==> src/rtl/bcd_to_binary_if.sv <==
// Handshake bundle for the BCD-to-binary converter: word-in / result-out channels.
interface bcd_to_binary_if #(
  parameter int unsigned DIGITS = 3,
  parameter int unsigned BIN_W  = 8
);
  logic                  in_valid;
  logic                  in_ready;
  logic [4*DIGITS-1:0]   bcd_in;
  logic                  out_valid;
  logic                  out_ready;
  logic [BIN_W-1:0]      binary;
  logic                  overflow;
  logic                  bad_digit;

  // Producer / consumer side
  modport master (
    output in_valid, bcd_in, out_ready,
    input  in_ready, out_valid, binary, overflow, bad_digit
  );

  // Converter side
  modport slave (
    input  in_valid, bcd_in, out_ready,
    output in_ready, out_valid, binary, overflow, bad_digit
  );
endinterface

==> src/rtl/bcd_to_binary.sv <==
// Sequential packed-BCD to unsigned binary converter, one digit per clock,
// MSD first, Horner accumulation with saturation and sticky overflow.
// Optional nibble validity check enabled by defining BCD2BIN_DIGIT_CHECK_EN.
module bcd_to_binary #(
  parameter int unsigned DIGITS = 3,
  parameter int unsigned BIN_W  = 8
) (
  input  logic           clk,
  input  logic           rst_n,
  bcd_to_binary_if.slave bus
);

  localparam int unsigned SR_W  = 4 * DIGITS;
  localparam int unsigned ACC_W = BIN_W + 4;
  localparam int unsigned CNT_W = (DIGITS > 1) ? $clog2(DIGITS) : 1;

  typedef enum logic [1:0] {
    IDLE = 2'd0,
    CONV = 2'd1,
    DONE = 2'd2
  } state_t;

  state_t            state;
  logic [BIN_W-1:0]  acc;
  logic [BIN_W-1:0]  bin_q;
  logic [CNT_W-1:0]  cnt;
  logic [SR_W-1:0]   sreg;
  logic              ovf_q;
  logic              bad_q;

  logic [3:0]        nib;
  logic [ACC_W-1:0]  acc_w;
  logic [ACC_W-1:0]  horner;
  logic              step_ovf;
  logic              step_bad;
  logic [BIN_W-1:0]  acc_next;
  logic              ovf_next;
  logic              bad_next;
  logic              last;

  // Horner step on the top nibble; wide enough that acc*10+15 never wraps
  always_comb begin
    nib      = sreg[SR_W-1 -: 4];
    acc_w    = ACC_W'(acc);
    horner   = (acc_w << 3) + (acc_w << 1) + ACC_W'(nib);
    step_ovf = |horner[ACC_W-1:BIN_W];
    acc_next = step_ovf ? '1 : horner[BIN_W-1:0];
`ifdef BCD2BIN_DIGIT_CHECK_EN
    step_bad = (nib > 4'd9);
`else
    step_bad = 1'b0;
`endif
    bad_next = bad_q | step_bad;
    // A bad digit forces the reported overflow low for the whole word
    ovf_next = (ovf_q | step_ovf) & ~bad_next;
    last     = (cnt == CNT_W'(DIGITS - 1));
  end

  // Control FSM and datapath registers
  always_ff @(posedge clk or negedge rst_n) begin
    if (!rst_n) begin
      state <= IDLE;
      acc   <= '0;
      bin_q <= '0;
      cnt   <= '0;
      sreg  <= '0;
      ovf_q <= 1'b0;
      bad_q <= 1'b0;
    end else begin
      case (state)
        IDLE: begin
          if (bus.in_valid) begin
            sreg  <= bus.bcd_in;
            acc   <= '0;
            cnt   <= '0;
            ovf_q <= 1'b0;
            bad_q <= 1'b0;
            state <= CONV;
          end
        end
        CONV: begin
          acc   <= acc_next;
          ovf_q <= ovf_next;
          bad_q <= bad_next;
          sreg  <= sreg << 4;
          cnt   <= cnt + 1'b1;
          if (last) begin
            bin_q <= bad_next ? '0 : acc_next;
            state <= DONE;
          end
        end
        DONE: begin
          if (bus.out_ready) state <= IDLE;
        end
        default: state <= IDLE;
      endcase
    end
  end

  // Handshake decoded from state; result fields straight from registers
  assign bus.in_ready  = (state == IDLE);
  assign bus.out_valid = (state == DONE);
  assign bus.binary    = bin_q;
  assign bus.overflow  = ovf_q;
  assign bus.bad_digit = bad_q;

endmodule

==> src/flat_wrapper.sv <==
// flat-port wrapper written by rule: the top's interface ports become plain ports
module bcd_to_binary_flat 
#(
  parameter int unsigned DIGITS = 3,
  parameter int unsigned BIN_W  = 8
)
  (clk, rst_n, bus_in_valid, bus_bcd_in, bus_out_ready, bus_in_ready, bus_out_valid, bus_binary, bus_overflow, bus_bad_digit);
  bcd_to_binary_if #(.DIGITS(DIGITS), .BIN_W(BIN_W)) bus_i ();
  input  logic clk;
  input  logic rst_n;
  input wire logic [$bits(bus_i.in_valid)-1:0] bus_in_valid;
  input wire logic [$bits(bus_i.bcd_in)-1:0] bus_bcd_in;
  input wire logic [$bits(bus_i.out_ready)-1:0] bus_out_ready;
  output wire logic [$bits(bus_i.in_ready)-1:0] bus_in_ready;
  output wire logic [$bits(bus_i.out_valid)-1:0] bus_out_valid;
  output wire logic [$bits(bus_i.binary)-1:0] bus_binary;
  output wire logic [$bits(bus_i.overflow)-1:0] bus_overflow;
  output wire logic [$bits(bus_i.bad_digit)-1:0] bus_bad_digit;
  assign bus_i.in_valid = bus_in_valid;
  assign bus_i.bcd_in = bus_bcd_in;
  assign bus_i.out_ready = bus_out_ready;
  assign bus_in_ready = bus_i.in_ready;
  assign bus_out_valid = bus_i.out_valid;
  assign bus_binary = bus_i.binary;
  assign bus_overflow = bus_i.overflow;
  assign bus_bad_digit = bus_i.bad_digit;
  bcd_to_binary #(.DIGITS(DIGITS), .BIN_W(BIN_W)) u_core (.clk(clk), .rst_n(rst_n), .bus(bus_i));
endmodule
==> config.mk <==
export PLATFORM = ihp-sg13g2
export DESIGN_NAME = bcd_to_binary_flat
export DESIGN_NICKNAME = d
export VERILOG_FILES = /design/src/rtl/bcd_to_binary_if.sv /design/src/rtl/bcd_to_binary.sv /design/src/flat_wrapper.sv
export SDC_FILE = /design/constraint.sdc
export NUM_CORES = 1
export LEC_CHECK = 0
export ABC_CLOCK_PERIOD_IN_PS = 1500
export BUFFER_PORTS_ARGS = -buffer_cell sg13g2_buf_2
export CAP_MARGIN = 5
export CORE_AREA = 22 22 118 121
export CTS_CLUSTER_DIAMETER = 200
export CTS_CLUSTER_SIZE = 6
export DETAILED_ROUTE_END_ITERATION = 10
export DIE_AREA = 0 0 140 143
export SYNTH_ARGS = -nofsm -noshare
export SYNTH_HDL_FRONTEND = slang
export SYNTH_SLANG_ARGS = --single-unit
==> constraint.sdc <==
create_clock -name clk -period 1.5 [get_ports clk]
set_clock_uncertainty 0.2 [all_clocks]
set_input_delay 0.075 -clock clk [delete_from_list [all_inputs] [get_ports clk]]
set_output_delay 0.075 -clock clk [all_outputs]
set_load 0.1 [all_outputs]
==> ihp-sg13g2_excerpts/config.mk <==
# Excerpt of ihp-sg13g2/config.mk
# A value set with ?= is a default, which the design's own settings replace.
export DONT_USE_CELLS += \
sg13g2_lgcp_1 \
sg13g2_sighold \
sg13g2_slgcp_1 \
sg13g2_dfrbp_2
export IO_PLACER_V ?= Metal2
export IO_PLACER_H ?= Metal3
export CORE_MARGIN ?= 17.5
export PLACE_DENSITY ?= 0.65
export MIN_ROUTING_LAYER    ?= Metal2
export MAX_ROUTING_LAYER    ?= Metal5
==> ihp-sg13g2_excerpts/tech.lef <==
# Excerpt of ihp-sg13g2/lef/sg13g2_tech.lef
LAYER Metal1
  TYPE ROUTING ;
  DIRECTION HORIZONTAL ;
  PITCH 0.42 ;
  WIDTH 0.16 ;
END Metal1
LAYER Metal2
  TYPE ROUTING ;
  DIRECTION VERTICAL ;
  PITCH 0.48 ;
  WIDTH 0.20 ;
END Metal2
LAYER Metal3
  TYPE ROUTING ;
  DIRECTION HORIZONTAL ;
  PITCH 0.42 ;
  WIDTH 0.20 ;
END Metal3
LAYER Metal4
  TYPE ROUTING ;
  DIRECTION VERTICAL ;
  PITCH 0.48 ;
  WIDTH 0.20 ;
END Metal4
LAYER Metal5
  TYPE ROUTING ;
  DIRECTION HORIZONTAL ;
  PITCH 0.42 ;
  WIDTH 0.20 ;
END Metal5
# Excerpt of ihp-sg13g2/lef/sg13g2_stdcell.lef
SITE CoreSite
  CLASS CORE ;
  SIZE 0.48 BY 3.78 ;
END CoreSite
==> ihp-sg13g2_excerpts/setRC.tcl <==
# Excerpt of ihp-sg13g2/setRC.tcl
# Resistance in kohm and capacitance in pF, per um of wire. Final timing uses extracted values instead.
set_layer_rc -layer Metal2 -resistance 2.53519E-03 -capacitance 1.69121E-04
set_layer_rc -layer Metal3 -resistance 1.54329E-03 -capacitance 1.82832E-04
set_layer_rc -layer Metal4 -resistance 6.31424E-04 -capacitance 1.66454E-04
set_layer_rc -layer Metal5 -resistance 6.84051E-04 -capacitance 8.57431E-05
set_wire_rc -signal -resistance 2.07259E-03 -capacitance 1.73072E-04
set_wire_rc -clock -resistance 2.48603E-03 -capacitance 1.44812E-04
==> ihp-sg13g2_excerpts/cells.lib <==
/* Excerpt of the cell library that the flow read, with its values unchanged. It holds, for a
   selection of cell families, the type with the most instances after synthesis (run 1). It also
   covers part of the worst setup path after layout (run 1). Delay tables are given for some arcs of
   that path, cut to the rows and columns near its slews and loads. Of an arc's conditions, only
   those that set its delay on the path are kept. Other cells, attributes and tables are omitted. */
/* ihp-sg13g2/lib/sg13g2_stdcell_typ_1p20V_25C.lib */
library (sg13g2_stdcell_typ_1p20V_25C) {
  delay_model : table_lookup;
  capacitive_load_unit (1,pf);
  leakage_power_unit : "1pW";
  time_unit : "1ns";
  voltage_unit : "1V";
  nom_temperature : 25;
  nom_voltage : 1.2;
  operating_conditions (sg13g2_stdcell_typ_1p20V_25C) {
    process : 1;
    temperature : 25;
    voltage : 1.2;
  }
  lu_table_template (TIMING_DELAY_7x7ds1) {
    variable_1 : input_net_transition;
    variable_2 : total_output_net_capacitance;
  }
  cell (sg13g2_a21oi_1) {
    area : 9.072;
    cell_leakage_power : 114.477;
    pin (Y) {
      direction : "output";
      function : "!((A1*A2)+B1)";
    }
    pin (A1) {
      direction : "input";
      capacitance : 0.00301392;
    }
    pin (A2) {
      direction : "input";
      capacitance : 0.00304949;
    }
    pin (B1) {
      direction : "input";
      capacitance : 0.00287829;
    }
  }
  cell (sg13g2_a22oi_1) {
    area : 10.8486;
    pin (Y) {
      direction : "output";
      function : "!((A1*A2)+(B1*B2))";
      timing () {
        related_pin : "B2";
        timing_sense : negative_unate;
        timing_type : combinational;
        when : "(A1 * !A2)";
        cell_fall (TIMING_DELAY_7x7ds1) {
          index_1 ("0.0186, 0.0966");
          index_2 ("0.001, 0.0234");
          values ( \
            "0.0346027, 0.128508", \
            "0.0598503, 0.170419" \
          );
        }
      }
    }
    pin (A1) {
      direction : "input";
      capacitance : 0.00310361;
    }
    pin (A2) {
      direction : "input";
      capacitance : 0.00309569;
    }
    pin (B1) {
      direction : "input";
      capacitance : 0.00303787;
    }
    pin (B2) {
      direction : "input";
      capacitance : 0.00301539;
    }
  }
  cell (sg13g2_dfrbpq_1) {
    area : 48.9888;
    cell_leakage_power : 510.516;
    pin (Q) {
      direction : "output";
      function : "IQ";
    }
    pin (CLK) {
      direction : "input";
      capacitance : 0.00276968;
    }
    pin (D) {
      direction : "input";
      capacitance : 0.00141962;
    }
    pin (RESET_B) {
      direction : "input";
      capacitance : 0.00508666;
    }
    ff (IQ,IQN) {
      clear : "RESET_B'";
      clocked_on : "CLK";
      next_state : "D";
    }
  }
  cell (sg13g2_dfrbpq_2) {
    area : 50.8032;
    pin (Q) {
      direction : "output";
      function : "IQ";
      timing () {
        related_pin : "CLK";
        timing_sense : non_unate;
        timing_type : rising_edge;
        cell_fall (TIMING_DELAY_7x7ds1) {
          index_1 ("0.0186, 0.0966, 0.174");
          index_2 ("0.001, 0.0468, 0.078");
          values ( \
            "0.166796, 0.229169, 0.264228", \
            "0.204373, 0.266674, 0.301771", \
            "0.229688, 0.291984, 0.327085" \
          );
        }
      }
    }
    pin (CLK) {
      direction : "input";
      capacitance : 0.00277906;
    }
    pin (D) {
      direction : "input";
      capacitance : 0.00142328;
    }
    pin (RESET_B) {
      direction : "input";
      capacitance : 0.00513072;
    }
    ff (IQ,IQN) {
      clear : "RESET_B'";
      clocked_on : "CLK";
      next_state : "D";
    }
  }
  cell (sg13g2_inv_1) {
    area : 5.4432;
    cell_leakage_power : 63.0032;
    pin (Y) {
      direction : "output";
      function : "!(A)";
    }
    pin (A) {
      direction : "input";
      capacitance : 0.00286745;
    }
  }
  cell (sg13g2_nand2_1) {
    area : 7.2576;
    cell_leakage_power : 81.2456;
    pin (Y) {
      direction : "output";
      function : "!(A*B)";
    }
    pin (A) {
      direction : "input";
      capacitance : 0.00288593;
    }
    pin (B) {
      direction : "input";
      capacitance : 0.00297812;
    }
  }
  cell (sg13g2_nor3_2) {
    area : 16.3296;
    pin (Y) {
      direction : "output";
      function : "!(A+B+C)";
      timing () {
        related_pin : "C";
        timing_sense : negative_unate;
        timing_type : combinational;
        cell_rise (TIMING_DELAY_7x7ds1) {
          index_1 ("0.0186, 0.0966");
          index_2 ("0.001, 0.0468");
          values ( \
            "0.0462979, 0.253526", \
            "0.0695274, 0.282839" \
          );
        }
      }
    }
    pin (A) {
      direction : "input";
      capacitance : 0.00575969;
    }
    pin (B) {
      direction : "input";
      capacitance : 0.0057518;
    }
    pin (C) {
      direction : "input";
      capacitance : 0.00557185;
    }
  }
  cell (sg13g2_o21ai_1) {
    area : 9.072;
    cell_leakage_power : 126.64;
    pin (Y) {
      direction : "output";
      function : "!((A1+A2)*B1)";
      timing () {
        related_pin : "A2";
        timing_sense : negative_unate;
        timing_type : combinational;
        cell_rise (TIMING_DELAY_7x7ds1) {
          index_1 ("0.0966, 0.174");
          index_2 ("0.001, 0.0234, 0.039");
          values ( \
            "0.0878974, 0.251992, 0.359716", \
            "0.108542, 0.286795, 0.394957" \
          );
        }
      }
    }
    pin (A1) {
      direction : "input";
      capacitance : 0.00337155;
    }
    pin (A2) {
      direction : "input";
      capacitance : 0.0033406;
    }
    pin (B1) {
      direction : "input";
      capacitance : 0.00320963;
    }
  }
}
======== Yosys cells after proc, flatten, opt, wreduce, memory -nomap -nowiden ========
Cells that the tools add are included.
cells by class
  add/subtract/negate cells ............... 3
  multiply operators ...................... 0
  divide/modulo/power cells ............... 0
  $lt $le $gt $ge ......................... 0
  eq/ne operators ......................... 6
  shift-type cells ........................ 0
  muxes and demuxes ....................... 13
  bitwise gates (word level) .............. 1
  reductions and logical operators ........ 6
operators with widths
  cell                                                                     count
  12-bit case mux with 2 select lines                                      1
  8-bit two-way mux                                                        2
  8-bit case mux with 2 select lines                                       1
  11-bit by 9-bit adder with 12-bit output                                 1
  12-bit by 4-bit adder with 12-bit output                                 1
  12-bit two-way mux                                                       1
  2-bit two-way mux                                                        4
  2-bit case mux with 3 select lines                                       1
  2-bit equality test, second input constant                               2
  2-bit inequality test, second input constant                             2
  2-bit case mux with 2 select lines                                       1
  2-bit AND reduction                                                      2
  4-bit OR reduction                                                       1
  3-bit AND reduction                                                      1
  2-bit by 1-bit adder with 2-bit output, second input constant            1
  2-bit by 1-bit equality test with 1-bit output, second input constant    1
  2-bit logical NOT                                                        1
  2-bit by 1-bit inequality test with 1-bit output, second input constant  1
  1-bit case mux with 2 select lines                                       1
  2-bit nonzero test                                                       1
  1-bit two-way mux                                                        1
  1-bit OR                                                                 1
word-level totals
  register bits after elaboration ......... 33
  bits in latches ......................... 0
  RAM bits ................................ 0
  ROM bits ................................ 0
  output and inout bits ................... 12
  word-level logic and storage cells ...... 35
  memories ................................ 0

======== Depth between registers and ports, before layout ========
Gate-level depths: netlist (run 1).
  depth in word-level cells ............... 5
  gate-level depth with buffers ........... 10
  gate-level depth less buffers ........... 8

======== Worst setup path before layout (run 1) ========
Ideal clock, no wire load.
  path type ............................... flip-flop to flip-flop
  start point ............................. register u_core.acc[3]
  end point ............................... register u_core.acc[0]
  setup time .............................. 120 ps
  data arrival time ....................... 1312 ps
  data required time ...................... 1180 ps
  setup slack ............................. -132 ps
  stages on the path, launching flop included .. 11
  period minus slack after synthesis ...... 1632 ps
  path through ............................ dfrbpq_1 > buf_16 > and2_2 > a221oi_1 > or3_1 > a22oi_1 > o21ai_1 > mux2_2 > o21ai_1 > buf_4 > nand2_2
on the way
  longest elaborated chain between the ends .. 5
RTL lines
  what                                      line                 text
  start, declared                           bcd_to_binary.sv:24  logic [BIN_W-1:0] acc;
  start signal, assigned                    bcd_to_binary.sv:82  acc <= acc_next;
  11-bit by 9-bit adder with 12-bit output  bcd_to_binary.sv:45  horner = (acc_w << 3) + (acc_w << 1) + ACC_W'(nib);
  12-bit by 4-bit adder with 12-bit output  bcd_to_binary.sv:45
  4-bit OR reduction                        bcd_to_binary.sv:46  step_ovf = |horner[ACC_W-1:BIN_W];
  8-bit two-way mux                         bcd_to_binary.sv:47  acc_next = step_ovf ? '1 : horner[BIN_W-1:0];
  8-bit case mux with 2 select lines        bcd_to_binary.sv:70  case (state)
No other way between the ends.
A chain may end at the register's enable or synchronous reset.

======== Final worst setup path (run 1) ========
  start point ............................. register u_core.acc[2]
  end point ............................... register u_core.bin_q[2], in the netlist u_core.bus.binary[2]
on the way
  longest elaborated chain between the ends .. 4
RTL lines
  what                                      line                 text
  11-bit by 9-bit adder with 12-bit output  bcd_to_binary.sv:45
  12-bit by 4-bit adder with 12-bit output  bcd_to_binary.sv:45
  4-bit OR reduction                        bcd_to_binary.sv:46
  8-bit two-way mux                         bcd_to_binary.sv:47
  end signal, assigned                      bcd_to_binary.sv:88  bin_q <= bad_next ? '0 : acc_next;
  end, declared                             bcd_to_binary.sv:25  logic [BIN_W-1:0] bin_q;
No other way between the ends.

======== The excerpt's cells in the synthesized netlist (run 1) ========
cells by type
  library cell                   count  total area (sq um)
  dfrbpq_1                       33     1616.6
  nand2_1                        31     225.0
  o21ai_1                        28     254.0
  a21oi_1                        20     181.4
  a22oi_1                        17     184.4
  inv_1                          17     92.5
  nor3_2                         1      16.3
  types not in the excerpt (22)  85     999.7
  total                          232    3570.1

======== Slew, load and delay along the final worst setup path (run 1) ========
Loads are pin plus wire capacitance. Wire resistance can move a delay away from a plain table lookup.
start of the path
  path type ............................... flip-flop to flip-flop
  launch clock arrival .................... 0.2172 ns
arcs
  library cell  arc       transitions   wire delay to the input (ns)  input transition (ns)  fanout  load (pF)  arc delay (ns)  output arrival (ns)
  dfrbpq_2      CLK to Q  rise to fall  0.0000                        0.0403                 6       0.0283     0.2143          0.4315
  buf_2         A to X    fall to fall  0.0001                        0.0557                 2       0.0117     0.0928          0.5244
  a221oi_1      A2 to Y   fall to rise  0.0001                        0.0312                 1       0.0048     0.1572          0.6817
  or3_1         B to X    rise to rise  0.0000                        0.1287                 1       0.0047     0.1226          0.8044
  a22oi_1       A2 to Y   rise to fall  0.0000                        0.0329                 3       0.0135     0.1078          0.9122
  o21ai_1       A2 to Y   fall to rise  0.0002                        0.1048                 1       0.0074     0.1377          1.0500
  mux2_2        S to X    rise to fall  0.0001                        0.1150                 2       0.0133     0.2195          1.2697
  buf_4         A to X    fall to fall  0.0002                        0.0507                 2       0.0103     0.0843          1.3542
  nor3_2        C to Y    fall to rise  0.0001                        0.0239                 2       0.0082     0.0806          1.4348
  buf_2         A to X    rise to rise  0.0000                        0.0929                 4       0.0232     0.1260          1.5608
  a22oi_1       B2 to Y   rise to fall  0.0004                        0.0586                 1       0.0042     0.0624          1.6236
end of the path
  data arrival time ....................... 1.6236 ns
  data required time ...................... 1.3900 ns
  setup slack ............................. -0.2336 ns

==> metrics.cfg, run 1 <==
[hold_path]
min-delay-start=u_core.sreg[5]
hold_path_class=register to register

[status]
status=finished, violations left
violations=setup timing

[placed_design]
io_buffers=26
gp_congestion=0.505
dp_hpwl_um=5280
detailedPlace.worstSlack_ns=-0.218

[final_layout]
area_growth_pct=30.8
nFillCells=556
diodes=0
drive_gt1_share_pct=20.3
nNetsFinal=360
multiInputGateArea_um2=1680
seqCellArea_um2=1620

[sta]
hold_ws_ns=0.0868
drv_fanout=0
fmax_mhz=577
hold_viol=0
final.min_clock_period_ns=1.73
layout_setup_ws_ns=-0.234
tightestPinTransition_ns=0.252
slew_headroom_pct=89.9
maxSlewViolCount=0
fin_crit_sh_pct=116
finalSetupViolCount=17
rsz0062_at_grt=yes

[worst_setup_path]
critical_path.max_stage_delay_ns=0.22
reg2reg_slack_ns=-0.23
path_cells=buf_2 > a221oi_1 > or3_1 > a22oi_1 > o21ai_1 > mux2_2 > buf_4 > nor3_2 > buf_2 > a22oi_1
cpMaxStageDelayCell=mux2_2
reg2reg_from=u_core.acc[2]
critPathCaptureType=register
crit_start=u_core.acc[2]
crit_arrival_ns=1.62
critPathRequiredTime_ns=1.39
path_class=register to register
start_kind=register
cp_max_fo=6

[die]
die_area_um2=20000
die_h_um=143
design.core.area_um2=9390
rows=26
io_pins=28
initial_core_util_pct=38.0
taps=0
die_w_um=140

[grt]
overflow=0
grt_pass1_vias=1911
grt_pass1_wl_um=11800
grt_use_total_pct=5.31
grt_max_degree=9
antenna_found_initial=0

[synth]
netlist_instances=232
synth.avg_cell_area_um2=15.4
synthTopCellsByArea=dfrbpq_1 45%, o21ai_1 7.1%, nand2_1 6.3%, a22oi_1 5.2%, a21oi_1 5.1%
syn_area_um2=3570
yosysTopAreaCell=dfrbpq_1
synth_top_area_share_pct=45.3
synth_seq_cells=33
synth_warnings=1
seq_area_frac_synth_pct=45.3
synth.distinct_cells=29
syn-num-nets=248

[clocking]
cts.sinks=33
cts_tree=done
clockBufferDepth=2
path_clk_slew_ns=0.04
htree_levels=3
cts_buffers=9
cts_root_buf=buf_4
clk_latency_ns=0.22

[detailed_routing]
post_drt_wl_per_cell_um=20.7
wirelength_um=7210
vias_per_cell=5.39
drc=0
vias=1880
drt-initial-drc-count=78
drtPass1Iterations=4
postRouteAntennaNets=0

[flow_run]
drv_cap=0

[power_and_ir_drop]
total_leakage_power_nw=321
powerDensity_nw_per_um2=1110
max-vdd-ir-drop_mv=11.4

-- registers in the layout (all words and copies together), names as in the netlist --
name                 count
u_core.state             2
u_core.bus.binary        8
u_core.acc               8
u_core.bus.overflow      1
u_core.sreg             12
u_core.cnt               2
-- through the flow --
| stage | TNS [ns] | cells | util, % | cell area [µm²] | power, mW |
|---|---|---|---|---|---|
| 2_1_floorplan | -1.31 | 232 | - | 3580 | 3.83 |
| 3_3_place_gp | -2.75 | 304 | 43.3 | 4070 | 4.51 |
| 3_5_place_dp | -3.35 | 304 | 43.3 | 4070 | 4.55 |
| 4_1_cts | -3.05 | 346 | 49.3 | 4630 | 5.16 |
| 5_1_grt | -5.15 | 349 | 49.8 | 4670 | 5.54 |
| 6_report | -3.56 | 349 | 49.8 | 4670 | 5.19 |
-- Yosys cell counts --
cell type,number
tielo,1
mux2_2,2
a21oi_1,20
mux2_1,2
a221oi_1,2
and2_1,9
buf_2,1
nand2_2,6
nor2_1,12
a21o_1,3
nor4_1,1
o21ai_1,28
xor2_1,6
a22oi_1,17
xnor2_1,10
nor2b_1,3
nor3_1,3
nor3_2,1
nand2b_1,5
buf_4,1
and2_2,1
buf_16,1
or3_1,1
dfrbpq_1,33
inv_1,17
nand2_1,31
buf_8,3
nand2b_2,3
buf_1,9
-- report_power, final --
| part | internal (mW) | switching (mW) |
|---|---|---|
| sequential | 1.68 | 0.167 |
| combinational | 1.21 | 1.68 |
| clock | 0.233 | 0.213 |
| total | 3.13 | 2.06 |
-- repair_timing --
| item | in CTS | in global routing |
|---|---|---|
| setup buffers | 7 | 3 |
| gates resized for setup | 9 | 5 |
| pin swaps | 6 | 8 |
| endpoints found under the hold margin | 19 | 0 |
| hold buffers | 19 | 0 |
| endpoints found under the setup margin | 17 | 21 |
-- worst paths after layout --
kind / endpoint / cells after the start
max: u_core.bus.binary[2] / 10
min: u_core.sreg[5] / 2
max reg2reg: u_core.bus.binary[2] / 10
min reg2reg: u_core.sreg[5] / 2
max in group asynchronous: u_core.acc[6] / 3
min in group asynchronous: u_core.sreg[7] / 2
-- metal layers --
metal / global-route usage [%] / wire, µm / up-vias
Metal5: 0 / 0 / -
Metal4: 0 / 103 / 0
Metal3: 7.54 / 2850 / 20
Metal2: 14.7 / 4260 / 826
Metal1: - / - / 1034
-- logic make-up after synthesis --
group	after synthesis	synth area share, %
compound gates	70	19.2
xor+xnor	16	6.51
buf+inv	32	8.33
flops	33	45.3
mux	4	2.13
other cells	1	0.203
simple gates	76	18.3
-- final cells by class --
class / count / share of cell area, %
multi-input combinational: 166 / 35.9
sequential: 33 / 34.8
timing repair buffer: 116 / 23.6
clock buffer: 9 / 2.80
inverter: 17 / 1.98
clock inverter: 7 / 0.816
tie: 1 / 0.155
-- worst max-delay path: cells and delay by family (launching register included) --
family,cells,cell delay (ns)
buffers and inverters,3,0.30
DFF,1,0.21
AOI/OAI and AO/OA,4,0.47
muxes,1,0.22
and+or+nand+nor,2,0.20
-- cell usage in the layout, fill, tap and decap left out, types with 12 or more instances in the layout --
cell type and count:
buf_2 36, o21ai_1 28, a21oi_1 18, buf_1 58, inv_1 24, dlygate4sd3_1 19
dfrbpq_1 29, a22oi_1 17, buf_4 12, nand2_1 31
(Power assumes the default switching activity.)
==> run 2, diff against run 1 <==
Settings changed: ABC_AREA set to 1, CORE_AREA 22 22 118 121 to 22 22 117 120, DIE_AREA 0 0 140 143 to 0 0 139 142.
==> run 2 against run 1 <==
The run still ends with setup timing unresolved. Largest cell class unchanged. Die area decreased by 1.4%. Via count increased by 5.3%. Critical path type unchanged. Final cell count increased by 11%. Maximum frequency increased by 3.5%.
==> metrics.cfg, run 2 <==
[worst_setup_path]
path_class=register to register
cp_top_family=buffers and inverters
critical_path.max_stage_delay_ns=0.22  ; about the same
cp_max_fo=5  ; -1
crit_top_cell=buf_1
path_buf_inv=7  ; +4
critPathCaptureType=register
start_kind=register
cpMaxStageDelayCell=dfrbpq_2
critPathRequiredTime_ns=1.41  ; +0.02 ns
crit_arrival_ns=1.58  ; -0.04 ns
reg2reg_slack_ns=-0.17  ; +0.06 ns
path_cells=nor2_2 > o21ai_1 > nand3_1 > buf_1 > buf_1 > buf_1 > buf_1 > buf_1 > buf_1 > buf_1 > xnor2_1 > nand3_1 > nand2_1 > nand2_1

[grt]
antenna_found_initial=0  ; unchanged
overflow=0  ; unchanged
grt_use_total_pct=5.03  ; -0.28 points
grt_pass1_wl_um=11100  ; -5.6%
grt_max_degree=9  ; unchanged
grt_pass1_vias=1945  ; +1.8%

[final_layout]
area_growth_pct=36.4
multiInputGateArea_um2=1670  ; -0.22%
seqCellArea_um2=1630  ; +0.11%
diodes=0  ; unchanged
nNetsFinal=400  ; +11%
nFillCells=536  ; -3.6%
layout_common_cells=84 x nand2_1, 69 x buf_1, 33 x inv_1
regMostFlops=u_core.sreg
largest_reg_flops=12  ; unchanged
layout_commonest_cell=nand2_1
drive_gt1_share_pct=15.7  ; -4.7 points
fin_cells=389  ; +11%

[sta]
finalSetupViolCount=17  ; unchanged
fmax_mhz=597  ; +3.5%
fin_crit_sh_pct=112  ; -3.9 points
rsz0062_at_grt=yes
maxSlewViolCount=0  ; unchanged
final.min_clock_period_ns=1.67  ; -0.0590 ns
drv_fanout=0  ; unchanged
tightestPinTransition_ns=0.222  ; -0.0308 ns
hold_viol=0  ; unchanged
layout_setup_ws_ns=-0.175  ; +0.0590 ns
slew_headroom_pct=91.2  ; +1.2 points

[hold_path]
hold_path_class=register to register

[synth]
synth_warnings=1  ; unchanged
synthTopCellsByArea=dfrbpq_1 47%, nand2_1 18%, nand3_1 5.0%, o21ai_1 5.0%, nor2_1 4.4%
synth_most_common_cell=nand2_1
netlist_instances=262  ; +13%
synth.distinct_cells=21  ; -28%
syn-num-nets=278  ; +12%
ys.flop_type=dfrbpq_1
synth.avg_cell_area_um2=13.3  ; -14%
synth_seq_cells=33  ; unchanged
synth_top_area_share_pct=46.6  ; +1.3 points
syn_area_um2=3470  ; -2.7%
yosysTopAreaCell=dfrbpq_1
synth_common_cells=86 x nand2_1, 33 x dfrbpq_1, 26 x inv_1, 21 x nor2_1
seq_area_frac_synth_pct=46.6  ; +1.3 points

[detailed_routing]
drtPass1Iterations=4  ; unchanged
vias_per_cell=5.09  ; -5.6%
drt-initial-drc-count=80  ; +2.6%
drc=0  ; unchanged
vias=1979  ; +5.3%
post_drt_wl_per_cell_um=17.7  ; -14%
wirelength_um=6890  ; -4.4%
postRouteAntennaNets=0  ; unchanged

[die]
die_area_um2=19700  ; -1.4%
die_h_um=142  ; -0.70%
io_pins=28  ; unchanged
initial_core_util_pct=38.9  ; +0.83 points
taps=0  ; unchanged
die_w_um=139  ; -0.71%
design.core.area_um2=8940  ; -4.8%
rows=25  ; -3.8%

[clocking]
cts_tree=done
clk_latency_ns=0.22  ; about the same
cts_root_buf=buf_4
cts.sinks=33  ; unchanged
cts_buffers=9  ; unchanged
clockBufferDepth=2  ; unchanged
htree_levels=3  ; unchanged
path_clk_slew_ns=0.04  ; about the same

[placed_design]
io_buffers=26  ; unchanged
dp_hpwl_um=5050  ; -4.4%
gp_congestion=0.506  ; +0.18%
detailedPlace.worstSlack_ns=-0.195  ; +0.0224 ns
dp.cells=339  ; +12%

[status]
status=finished, violations left
violations=setup timing

[flow_run]
drv_cap=0  ; unchanged

## run 2: logic make-up after synthesis
group	share of synthesized area, %
compound gates	8.73
xor+xnor	4.18
buf+inv	5.80
flops	46.6
other cells	0.209
simple gates	34.5
## run 2: layer usage
metal / routed length [µm] / track usage (%)
Metal2: 3830 / 13.0
Metal3: 2780 / 7.64
Metal4: 284 / 0.243
Metal5: 0 / 0
## run 2: final timing paths
check | endpoint | depth (start not counted) | start
setup / recovery | u_core.acc[4] | 14 | u_core.acc[1]
hold / removal | u_core.bus.binary[1] | 2 | u_core.bus.binary[1]
min in group asynchronous | u_core.sreg[3] | 2 | rst_n
max in group asynchronous | u_core.bus.binary[5] | 3 | rst_n
hold reg to reg | u_core.bus.binary[1] | 2 | u_core.bus.binary[1]
setup reg to reg | u_core.acc[4] | 14 | u_core.acc[1]
## run 2: worst register-to-register path, stage delays in order, from the launching register on
cell	delay [ns]
dfrbpq_2	0.22
nor2_2	0.05
o21ai_1	0.14
nand3_1	0.16
buf_1	0.10
buf_1	0.07
buf_1	0.07
buf_1	0.06
buf_1	0.06
buf_1	0.06
buf_1	0.08
xnor2_1	0.08
nand3_1	0.12
nand2_1	0.06
nand2_1	0.05
## run 2: what timing repair did
item	CTS	global route
setup endpoints to repair	17	17
endpoints found under the hold margin	17	0
hold buffers	19	0
setup buffers	12	3
pin swaps	10	7
gates resized for setup	6	3
## run 2: through the flow
| stage | setup TNS [ns] | hold WS [ns] | area [µm²] | util [%] |
|---|---|---|---|---|
| finish | -2.39 | 0.0914 | 4740 | 53.0 |
| global route | -5.51 | 0.102 | 4740 | 53.0 |
| CTS | -1.79 | 0.0957 | 4710 | 52.7 |
| detailed placement | -2.63 | 0.0521 | 4110 | 46.0 |
| global placement | -1.72 | 0.0447 | 4110 | 46.0 |
| floorplan | -0.341 | -0.0280 | 3480 | - |
## run 2: cell type report
type	count	share of cell area [%]
Multi-Input combinational cell	194	35.4
Inverter	27	3.14
Clock inverter	7	0.804
Timing Repair Buffer	118	23.5
Clock buffer	9	2.76
Tie cell	1	0.153
Sequential cell	33	34.3
Power of run 2 is left out: the tool's default activity adds up to more than one toggle a clock period on the data nets, which glitch-free logic cannot reach.
==> run 3, diff against run 2 <==
Settings changed: MAX_ROUTING_LAYER set to Metal4.
==> run 3 against run 2 <==
The flow still finishes with violations (setup timing). First-iteration DRC count rose by 11%. Register-to-register slack barely moved. Routed wire length grew 0.25%. Die area unchanged.
==> metrics.cfg, run 3 (same netlist as run 2, synthesis figures left out) <==
[status]
status=finished, violations left
violations=setup timing

[detailed_routing]
post_drt_wl_per_cell_um=17.8  ; +0.25%
drc=0  ; unchanged
wirelength_um=6910  ; +0.25%
postRouteAntennaNets=0  ; unchanged
wl_metal4_um=301  ; +6.0%
metal2_length_um=3860  ; +0.94%
vias_per_cell=5.07  ; -0.35%
route.metal3.wl_um=2750  ; -1.3%
drt-initial-drc-count=89  ; +11%
vias=1972  ; -0.35%
drtPass1Iterations=4  ; unchanged

[sta]
maxSlewViolCount=0  ; unchanged
rsz0062_at_grt=yes
tns_ns=-2.40  ; -0.00822 ns
tightestPinTransition_ns=0.222  ; -0.000136 ns
fin_crit_sh_pct=111  ; -0.29 points
layout_setup_ws_ns=-0.170  ; +0.00435 ns
finalSetupViolCount=17  ; unchanged
drv_fanout=0  ; unchanged
final.min_clock_period_ns=1.67  ; -0.00436 ns
hold_ws_ns=0.0937  ; +0.00226 ns
slew_headroom_pct=91.2  ; about the same
hold_viol=0  ; unchanged
fmax_mhz=599  ; +0.26%

[final_layout]
diodes=0  ; unchanged
design_area_um2=4740  ; unchanged
nNetsFinal=400  ; unchanged
layout_commonest_cell=nand2_1
area_growth_pct=36.4  ; unchanged
fin_cells=389  ; unchanged
layout_common_cells=84 x nand2_1, 69 x buf_1, 33 x inv_1
drive_gt1_share_pct=15.7  ; unchanged
largest_reg_flops=12  ; unchanged
regMostFlops=u_core.sreg

[clocking]
clk_latency_ns=0.22  ; about the same
cts_root_buf=buf_4
path_clk_slew_ns=0.04  ; about the same
cts.sinks=33  ; unchanged
cts_tree=done
cts_buffers=9  ; unchanged
clockBufferDepth=2  ; unchanged
htree_levels=3  ; unchanged

[grt]
antenna_found_initial=0  ; unchanged
grt_max_degree=9  ; unchanged
grt_pass1_wl_um=11200  ; +0.52%
grt_use_total_pct=7.05  ; +2.0 points
grt_pass1_vias=1952  ; +0.36%
overflow=0  ; unchanged

[worst_setup_path]
rr_endpoint=u_core.acc[4]
cp-endpoint=u_core.acc[4]
reg2reg_slack_ns=-0.17  ; about the same
critPathRequiredTime_ns=1.41  ; about the same
critical_path.max_stage_delay_ns=0.21  ; about the same
crit_arrival_ns=1.58  ; about the same
cp_max_fo=5  ; unchanged
cp_top_family=buffers and inverters
crit_start=u_core.acc[0]
reg2reg_from=u_core.acc[0]
start_kind=register
cp.depth=14  ; unchanged
cpMaxStageDelayCell=dfrbpq_2
worstRegToRegCells=14  ; unchanged
path_cells=nand2_2 > o21ai_1 > nand3_1 > buf_1 > buf_1 > buf_1 > buf_1 > buf_1 > buf_1 > buf_1 > xnor2_1 > nand3_1 > nand2_1 > nand2_1
path_buf_inv=7  ; unchanged
critPathCaptureType=register
path_class=register to register
crit_top_cell=buf_1

[placed_design]
io_buffers=26  ; unchanged
dp_hpwl_um=5050  ; unchanged
gp_congestion=0.625  ; +24%
dp.cells=339  ; unchanged
placed_area_um2=4110  ; unchanged

[die]
die_h_um=142  ; unchanged
die_w_um=139  ; unchanged
initial_core_util_pct=38.9  ; unchanged
taps=0  ; unchanged
rows=25  ; unchanged
io_pins=28  ; unchanged
design.core.area_um2=8940  ; unchanged
die_area_um2=19700  ; unchanged

[flow_run]
drv_cap=0  ; unchanged

[hold_path]
hold_path_class=register to register

==> run 3: cell counts in the layout (fill, tap and decap cells not counted) <==
Identical to the previous run, type by type.
==> run 3: worst min path at each step <==
| stage | startpoint | to | depth (start not counted) | slack [ns] |
|---|---|---|---|---|
| 4_1_cts | u_core.bus.binary[0] | u_core.bus.binary[0] | 2 | 0.1 |
| 3_5_place_dp | bus_bcd_in[0] | u_core.sreg[0] | 3 | 0.05 |
| 3_3_place_gp | bus_bcd_in[0] | u_core.sreg[0] | 3 | 0.04 |
| 2_1_floorplan | rst_n | u_core.acc[2] | 0 | -0.03 |
| 6_report | u_core.bus.binary[0] | u_core.bus.binary[0] | 2 | 0.09 |
| 5_1_grt | u_core.bus.binary[0] | u_core.bus.binary[0] | 2 | 0.10 |
==> run 3: area by class of cell <==
cell class	count	area, µm²
fill	536	4200
multi-input combinational	194	1670
sequential	33	1630
timing repair buffer	118	1110
inverter	27	149
clock buffer	9	131
clock inverter	7	38.1
tie	1	7.26
==> run 3: through the flow <==
| step | utilization (%) | worst slack [ns] |
|---|---|---|
| after floorplan | - | -0.0280 |
| after global placement | 46.0 | -0.143 |
| after detailed placement | 46.0 | -0.195 |
| after CTS | 52.7 | -0.139 |
| after global routing | 53.0 | -0.354 |
| final | 53.0 | -0.170 |
==> run 3: worst reg2reg max path: stages, from the launching register on <==
cell and delay, ns:
dfrbpq_2 0.21, nand2_2 0.05, o21ai_1 0.14, nand3_1 0.16
buf_1 0.10, buf_1 0.07, buf_1 0.07, buf_1 0.06
buf_1 0.06, buf_1 0.06, buf_1 0.07, xnor2_1 0.08
nand3_1 0.12, nand2_1 0.06, nand2_1 0.05
==> run 3: per-layer routing <==
metal	vias to the layer above	global-route usage, %	part of all wire, %
Metal1	1098	-	-
Metal2	827	13.0	56
Metal3	47	7.64	40
Metal4	0	0.243	4.4
Metal5	-	-	0
==> run 3: timing repair <==
item	4_1_cts	5_1_grt
pin swaps	10	7
hold buffers	19	0
setup buffers	12	3
hold endpoints to repair	17	0
resized for setup	6	3
endpoints found under the setup margin	17	17
Power of run 3 is left out for the same reason.
